--- src/rtl/note_arbiter_if.sv ---
// Note arbiter key/handshake bundle: key levels and NoteReady flow in, the granted note and status flow out.
interface note_arbiter_if #(
    parameter int NUM_KEYS = 8,
    parameter int CODE_W   = 3
);
    logic [NUM_KEYS-1:0] KeyIn;
    logic                NoteReady;
    logic                NoteValid;
    logic [CODE_W-1:0]   NoteCode;
    logic [NUM_KEYS-1:0] Pending;
    logic                Overrun;

    modport master (
        output KeyIn, NoteReady,
        input  NoteValid, NoteCode, Pending, Overrun
    );

    modport slave (
        input  KeyIn, NoteReady,
        output NoteValid, NoteCode, Pending, Overrun
    );
endinterface

--- src/rtl/note_arbiter.sv ---
// Round-robin key press arbiter: press-to-NoteValid is 2 cycles from IDLE, with GAP_CYCLES idle cycles after each grant.
// Backpressure: NoteValid/NoteCode hold until NoteReady is sampled high; presses keep accumulating in Pending meanwhile.
module note_arbiter #(
    parameter int NUM_KEYS   = 8,
    parameter int GAP_CYCLES = 4,
    parameter int CODE_W     = 3
) (
    input logic           Clock,
    input logic           Reset,
    note_arbiter_if.slave bus
);
    typedef enum logic [1:0] {IDLE, OFFER, GAP} state_t;

    localparam logic [7:0] GAP_LOAD = (GAP_CYCLES == 0) ? 8'd0 : 8'(GAP_CYCLES - 1);

    state_t              state;
    logic [NUM_KEYS-1:0] key_prev;
    logic [NUM_KEYS-1:0] pending;
    logic [NUM_KEYS-1:0] press;
    logic [NUM_KEYS-1:0] clear;
    logic [NUM_KEYS-1:0] pending_next;
    logic                overrun;
    logic                note_vld;
    logic                handshake;
    logic [CODE_W-1:0]   note_code;
    logic [CODE_W-1:0]   last_grant;
    logic [CODE_W-1:0]   next_code;
    logic [CODE_W-1:0]   idx;
    logic [7:0]          gap_cnt;

    assign press        = bus.KeyIn & ~key_prev;
    assign handshake    = (state == OFFER) & bus.NoteReady;
    assign clear        = handshake ? (NUM_KEYS'(1) << note_code) : '0;
    // A press landing on the clearing handshake re-arms the bit (set wins).
    assign pending_next = (pending & ~clear) | press;

    // Descending scan so the smallest offset after last_grant wins.
    always_comb begin
        next_code = '0;
        idx       = '0;
        for (int off = NUM_KEYS; off >= 1; off--) begin
            idx = CODE_W'((int'(last_grant) + off) % NUM_KEYS);
            if (pending[idx]) begin
                next_code = idx;
            end
        end
    end

    always_ff @(posedge Clock) begin
        if (Reset) begin
            state      <= IDLE;
            key_prev   <= bus.KeyIn;
            pending    <= '0;
            overrun    <= 1'b0;
            note_vld   <= 1'b0;
            note_code  <= '0;
            last_grant <= CODE_W'(NUM_KEYS - 1);
            gap_cnt    <= '0;
        end else begin
            key_prev <= bus.KeyIn;
            pending  <= pending_next;
            overrun  <= |(press & pending & ~clear);
            case (state)
                IDLE: begin
                    if (|pending) begin
                        note_code <= next_code;
                        note_vld  <= 1'b1;
                        state     <= OFFER;
                    end
                end
                OFFER: begin
                    if (bus.NoteReady) begin
                        last_grant <= note_code;
                        note_vld   <= 1'b0;
                        if (GAP_CYCLES == 0) begin
                            state <= IDLE;
                        end else begin
                            state   <= GAP;
                            gap_cnt <= GAP_LOAD;
                        end
                    end
                end
                GAP: begin
                    if (gap_cnt == 8'd0) begin
                        state <= IDLE;
                    end else begin
                        gap_cnt <= gap_cnt - 8'd1;
                    end
                end
                default: state <= IDLE;
            endcase
        end
    end

    assign bus.NoteValid = note_vld;
    assign bus.NoteCode  = note_code;
    assign bus.Pending   = pending;
    assign bus.Overrun   = overrun;
endmodule
--- src/flat_wrapper.sv ---
// flat-port wrapper written by rule: the top's interface ports become plain ports
module note_arbiter_flat 
#(
    parameter int NUM_KEYS   = 8,
    parameter int GAP_CYCLES = 4,
    parameter int CODE_W     = 3
)
  (Clock, Reset, bus_KeyIn, bus_NoteReady, bus_NoteValid, bus_NoteCode, bus_Pending, bus_Overrun);
  note_arbiter_if #(.NUM_KEYS(NUM_KEYS), .CODE_W(CODE_W)) bus_i ();
  input logic Clock;
  input logic Reset;
  input wire logic [$bits(bus_i.KeyIn)-1:0] bus_KeyIn;
  input wire logic [$bits(bus_i.NoteReady)-1:0] bus_NoteReady;
  output wire logic [$bits(bus_i.NoteValid)-1:0] bus_NoteValid;
  output wire logic [$bits(bus_i.NoteCode)-1:0] bus_NoteCode;
  output wire logic [$bits(bus_i.Pending)-1:0] bus_Pending;
  output wire logic [$bits(bus_i.Overrun)-1:0] bus_Overrun;
  assign bus_i.KeyIn = bus_KeyIn;
  assign bus_i.NoteReady = bus_NoteReady;
  assign bus_NoteValid = bus_i.NoteValid;
  assign bus_NoteCode = bus_i.NoteCode;
  assign bus_Pending = bus_i.Pending;
  assign bus_Overrun = bus_i.Overrun;
  note_arbiter #(.NUM_KEYS(NUM_KEYS), .GAP_CYCLES(GAP_CYCLES), .CODE_W(CODE_W)) u_core (.Clock(Clock), .Reset(Reset), .bus(bus_i));
endmodule
--- config.mk ---
export PLATFORM = asap7
export DESIGN_NAME = note_arbiter_flat
export DESIGN_NICKNAME = d
export VERILOG_FILES = /design/src/rtl/note_arbiter_if.sv /design/src/rtl/note_arbiter.sv /design/src/flat_wrapper.sv
export SDC_FILE = /design/constraint.sdc
export NUM_CORES = 1
export LEC_CHECK = 0
export BUFFER_PORTS_ARGS = -buffer_cell BUFx2_ASAP7_75t_R
export CAP_MARGIN = 20
export CORE_MARGIN = 1
export CORE_UTILIZATION = 63
export CORNER = TC
export CTS_BUF_LIST = BUFx2_ASAP7_75t_R BUFx4_ASAP7_75t_R BUFx8_ASAP7_75t_R
export DETAILED_ROUTE_END_ITERATION = 16
export HOLD_SLACK_MARGIN = 15.0
export MAX_ROUTING_LAYER = M5
export PLACE_DENSITY = 0.86
export SYNTH_ARGS = -nofsm -noshare
export SYNTH_HDL_FRONTEND = slang
export SYNTH_SLANG_ARGS = --single-unit
export TNS_END_PERCENT = 5
--- constraint.sdc ---
# times in ps, capacitances in fF
create_clock -name Clock -period 740 [get_ports Clock]
set_clock_uncertainty 15 [all_clocks]
set_input_delay 148 -clock Clock [delete_from_list [all_inputs] [get_ports Clock]]
set_output_delay 148 -clock Clock [all_outputs]
set_load 2 [all_outputs]
==> out/results.tsv, run 1 <==
metric	value	unit
gp_congestion	0.631	
whs_path_depth	2	
drv_cap	0	
slowest_stage	DFFHQNx1	
fp.dieW	9.10	um
ff2ff_setup_slack	310	ps
synth_seq_cells	34	
synth_largest_area_cell	DFFHQNx1	
synth_area	31.8	sq um
syn_inst	258	
finalSetupViolCount	0	
io-pin-count	24	
maxClockFrequency	2330	MHz
vias	2310	
start_util	67.0	%
ir_worst_vdd	0.00128	V
yosys_warnings	1	
diodes	0	
drt_iter0_drc	43	
r2r_cells	9	
synth_area_leaders	DFFHQNx1 (31%), AO21x1 (9.1%), NAND2x1 (8.8%)	
cts_buffers	5	
nets	289	
die_h	9.10	um
grt_first_pass_wirelength	885	um
instances_no_fill	329	
portBuffers	23	
cp_top_family	flip-flops	
core_area	47.4	sq um
crit_required	765	ps
cp-start-kind	register	
r2r-start	u_core.last_grant[1]	
drive_gt1_share	28.7	%
syn_area_per_cell	0.123	sq um
hpwl	419	um
vias_per_cell	7.02	
slew-limit-headroom	28.9	%
grt_pass1_vias	2104	
cts_tree	done	
area_growth	7.76	%
drv_slew	0	
crit_chain	NAND2x1 > OA211x2 > AOI21x1 > NOR2x1 > AO21x1 > INVx1 > AO21x1 > AO21x1 > AND5x2	
p_leak	28.2	nW
drc	0	
hold_class	reg2reg	
worstPathArrival	455	ps
final_antenna_net_count	0	
hold-path-endpoint	u_core.bus.Pending[6]	
critPathMaxStageDelay	152	ps
first_pass_iters	4	
root_buffer	BUFx2	
reg2reg_to	u_core.bus.NoteCode[0]	
clkTransAtPathRegs	30	ps
fin_ws	310	ps
endpoint_kind	register	
tightest_slew	227	ps
drt-wirelength-per-cell	1.60	um
tns	0	ps
finalHoldViolations	0	
cts_resized	0	
routed_wl	527	um
cts_max_level	2	
seq_area_frac_synth	31.2	%
synth_top_area_share	31.2	%
hold_buffers	0	
outcome	finished clean	
place_inst	321	
crit_fanout	30	
grt.total_usage	11.0	%
crit_top_cell	AO21x1	
clock-sinks	34	
stdcell_area	34.2	sq um
synth_nets	269	
place_area	33.5	sq um
path_class	reg2reg	
dp_slack	314	ps
placementRows	25	
hp-start	u_core.key_prev[6]	
fin_crit_sh	58.1	%
dieArea	82.8	sq um
grt_max_degree	31	
cts.path.max_buffers	2	
clk_latency	52	ps
post-cts-setup-buffers	0	
critical_path_buf_inv_count	1	
p_per_area	5290	nW/um^2
synth_cell_types	35	
finalCriticalPeriod	430	ps
rsz0062_at_grt	no	
overflow	0	
[per-stage QoR]
| step | power, mW | util [%] | hold slack, ps |
|---|---|---|---|
| 3_5_place_dp | 0.152 | 70.8 | 47.2 |
| 4_1_cts | 0.181 | 72.2 | 46.7 |
| 3_3_place_gp | 0.152 | 70.8 | 46.6 |
| 2_1_floorplan | 0.145 | - | 45.3 |
| 6_report | 0.181 | 72.2 | 47.3 |
| 5_1_grt | 0.187 | 72.2 | 50.2 |
[layout by cell type (no fill, tap or decap)]
cell type / n
XNOR2x2: 4
AO21x1: 33
AND2x2: 12
NOR2x2: 1
INVx2: 1
NOR2x1: 11
OR2x2: 4
NAND2x1: 32
AO32x2: 1
AOI21x1: 19
AO22x1: 2
AND5x2: 1
OA211x2: 11
AOI22x1: 1
BUFx8: 1
AND3x1: 11
OAI21x1: 3
OAI22x1: 4
INVx1: 27
AND2x4: 1
OA21x2: 10
OR4x1: 3
DFFHQNx1: 34
AND4x1: 3
AO221x1: 1
BUFx2: 29
AO21x2: 3
AOI211x1: 6
AO32x1: 1
INVx3: 1
OR3x1: 7
XNOR2x1: 1
[final cells by class]
cell class | instances | area, sq um
Timing Repair Buffer | 23 | 1.68
Inverter | 28 | 1.25
Multi-Input combinational cell | 186 | 19.2
Clock inverter | 1 | 0.0583
Fill cell | 273 | 13.2
Clock buffer | 7 | 0.612
Tap cell | 50 | 1.46
Sequential cell | 34 | 9.91
[per-layer routing]
metal	vias up	global-route usage [%]	routed length [um]	share of wire, %
M1	931	-	-	-
M2	1222	18.7	208	39
M3	129	17.1	262	50
M4	28	2.26	36	6.8
M5	0	3.11	19	3.6
M6	0	-	0	0
M7	-	-	0	0
[synthesized netlist by cell type]
library cell	count
AO32x2	1
AO21x2	3
AO32x1	1
NOR2x2	1
OAI22x1	4
XNOR2x1	1
AND3x1	11
XNOR2x2	4
DFFHQNx1	34
AOI211x1	6
BUFx2	4
BUFx6f	1
OA211x2	11
BUFx3	1
NAND2x1	32
AND2x2	12
OR3x1	7
OR2x2	4
NOR2x1	11
OA21x2	10
BUFx8	1
AOI21x1	19
AND5x2	1
AO221x1	1
AO21x1	33
BUFx4f	1
AOI22x1	1
AND4x1	3
OAI21x1	3
BUFx12f	2
INVx3	1
AO22x1	2
OR4x1	3
INVx1	27
AND2x4	1
[how the worst max path moves through the flow]
stage,start,endpoint,slack [ps],cells after the start
final,u_core.last_grant[1],u_core.bus.NoteCode[0],310,9
after detailed placement,u_core.last_grant[1],u_core.bus.NoteCode[1],314,9
after floorplan,u_core.last_grant[0],u_core.bus.NoteCode[0],394,9
after global routing,u_core.last_grant[1],u_core.bus.NoteCode[1],292,9
after CTS,u_core.last_grant[1],u_core.bus.NoteCode[1],314,9
after global placement,u_core.last_grant[1],u_core.bus.NoteCode[1],317,9
[cell families (layout without fill, tap and decap cells)]
kind of cell    count (synthesis)  in the layout  synth area share (%)
flops                          34             34                  31.2
compound gates                 95             95                  33.1
buf+inv                        38             59                  8.17
simple gates                   86             86                  25.0
xor+xnor                        5              5                  2.57
[flip-flops by register name, indices dropped and copies added, names as in the netlist]
name                  count
u_core.last_grant         3
u_core.gap_cnt            8
u_core.bus.NoteValid      1
u_core.state              2
u_core.bus.Pending        8
u_core.bus.NoteCode       3
u_core.key_prev           8
u_core.bus.Overrun        1
[tightest hold or removal path, cell delays in order, from the launching register on]
cell and delay (ps):
DFFHQNx1 51, NAND2x1 17, AOI21x1 11
[report_power, final]
group / switching (mW) / leakage (nW) / internal, mW / total (mW)
Clock: 0.0174 / 0.699 / 0.0130 / 0.0305
Combinational: 0.0417 / 19.9 / 0.0391 / 0.0808
Sequential: 0.00880 / 7.64 / 0.0610 / 0.0698
Total: 0.0679 / 28.2 / 0.113 / 0.181
No activity file was read; power rests on OpenSTA's default activity.
==> run 2: changes to the inputs <==
- CORE_UTILIZATION: 63 -> 61
- PLACE_DENSITY: 0.86 -> 0.83
- clock period: 740 -> 410 ps (I/O delays scaled with it)
==> run 2 against run 1 <==
Effect of this change: global-route usage fell by 0.50 points; critical path depth up 1; die area is 2.6% higher; first-iteration DRC count up 26%; via count decreased by 0.22%; worst hold slack got worse by 16 ps; routed wire length grew 4.6%; combinational power up 91%; fmax up 18%; final area grew 2.8%; register-to-register slack lost 260 ps.
==> out/results.tsv, run 2 (same netlist as run 1, synthesis figures left out) <==
metric	value	unit
outcome	finished clean	
crit_required	435	ps
hold_buffers	8	
grt_first_pass_wirelength	891	um
fp.dieW	9.22	um
first_pass_iters	4	
cts_resized	0	
cp-startpoint	u_core.last_grant[0]	
final_cell_mix	BUFx2 (37), DFFHQNx1 (34), AO21x1 (33)	
cp-start-kind	register	
ff2ff_setup_slack	46	ps
drv_slew	0	
diodes	0	
rsz0062_at_grt	no	
finalCoreUtilization	69.8	%
slowest_stage	DFFHQNx1	
p_leak	29.4	nW
finalSetupViolCount	0	
finalHoldViolations	0	
clock-sinks	34	
whs_path_depth	2	
grt_pass1_vias	2095	
gp_congestion	0.641	
place_area	33.9	sq um
grt.total_usage	10.5	%
drc	0	
drt-wirelength-per-cell	1.61	um
final_antenna_net_count	0	
core_area	50.4	sq um
r2r-start	u_core.last_grant[0]	
clkTransAtPathRegs	32	ps
crit_chain	BUFx3 > AND2x2 > XNOR2x1 > OR3x1 > OA21x2 > AO21x1 > AO21x1 > AOI21x1 > OR4x1 > AND5x2	
overflow	0	
hold_ws	31.4	ps
drt_iter0_drc	54	
tightest_slew	122	ps
crit_fanout	11	
vias	2305	
worstPathArrival	388	ps
reg2reg_to	u_core.bus.NoteCode[0]	
cts.path.max_buffers	2	
cts_buffers	5	
maxClockFrequency	2750	MHz
ir_worst_vdd	0.00234	V
p_per_area	9370	nW/um^2
grt_max_degree	31	
root_buffer	BUFx2	
fin_ws	46.5	ps
hpwl	438	um
io-pin-count	24	
endpoint_kind	register	
cts_max_level	2	
stdcell_area	35.2	sq um
path_class	reg2reg	
drive_gt1_share	31.4	%
post-cts-setup-buffers	0	
tns	0	ps
hold_class	in2reg	
clk_latency	51	ps
finalCriticalPeriod	364	ps
dieArea	84.9	sq um
total_power	330	uW
nets	300	
critPathMaxStageDelay	75	ps
vias_per_cell	6.74	
drv_cap	0	
hp-start	bus_KeyIn[1]	
crit_top_cell	AO21x1	
fin_crit_sh	88.7	%
start_util	63.0	%
place_inst	326	
dp_slack	45.7	ps
hold-path-endpoint	u_core.key_prev[1]	
instances_no_fill	342	
slew-limit-headroom	61.9	%
die_h	9.22	um
area_growth	10.8	%
placementRows	26	
r2r_cells	10	
portBuffers	23	
cts_tree	done	
routed_wl	551	um
final_common_cell	BUFx2	
==> run 2: worst max-delay path by stage <==
stage | endpoint | slack (ps) | depth (start not counted)
floorplan | u_core.bus.NoteCode[0] | 64 | 9
global placement | u_core.bus.NoteCode[0] | 51 | 9
detailed placement | u_core.bus.NoteCode[0] | 46 | 10
CTS | u_core.bus.NoteCode[0] | 48 | 10
global route | u_core.bus.NoteCode[0] | 37 | 10
finish | u_core.bus.NoteCode[0] | 46 | 10
==> run 2: where the power goes <==
part	total, mW	switching [mW]	internal, mW
Clock	0.0553	0.0317	0.0236
Sequential	0.121	0.0105	0.110
Combinational	0.154	0.0813	0.0725
Total	0.330	0.124	0.206
==> run 2: metal layers <==
layer | wire, um | track usage [%] | vias up
M5 | 22 | 3.03 | 0
M2 | 208 | 16.8 | 1208
M3 | 282 | 17.1 | 118
M4 | 37 | 2.33 | 25
M7 | 0 | - | -
M6 | 0 | - | 0
M1 | - | - | 954
==> run 2: critical path, delay by kind of cell (launching register included) <==
kind | cells | cell delay [ps]
buffers and inverters | 1 | 40
xor gates and xnor gates | 1 | 24
DFF | 1 | 75
and+or+nand+nor | 4 | 116
AOI/OAI and AO/OA | 4 | 82
==> run 2: area by class of cell <==
type,instances,area (sq um)
inverter,28,1.25
clock inverter,1,0.0583
clock buffer,7,0.612
sequential,34,9.91
fill,273,15.2
tap,52,1.52
multi-input combinational,186,19.2
timing repair buffer,34,2.58
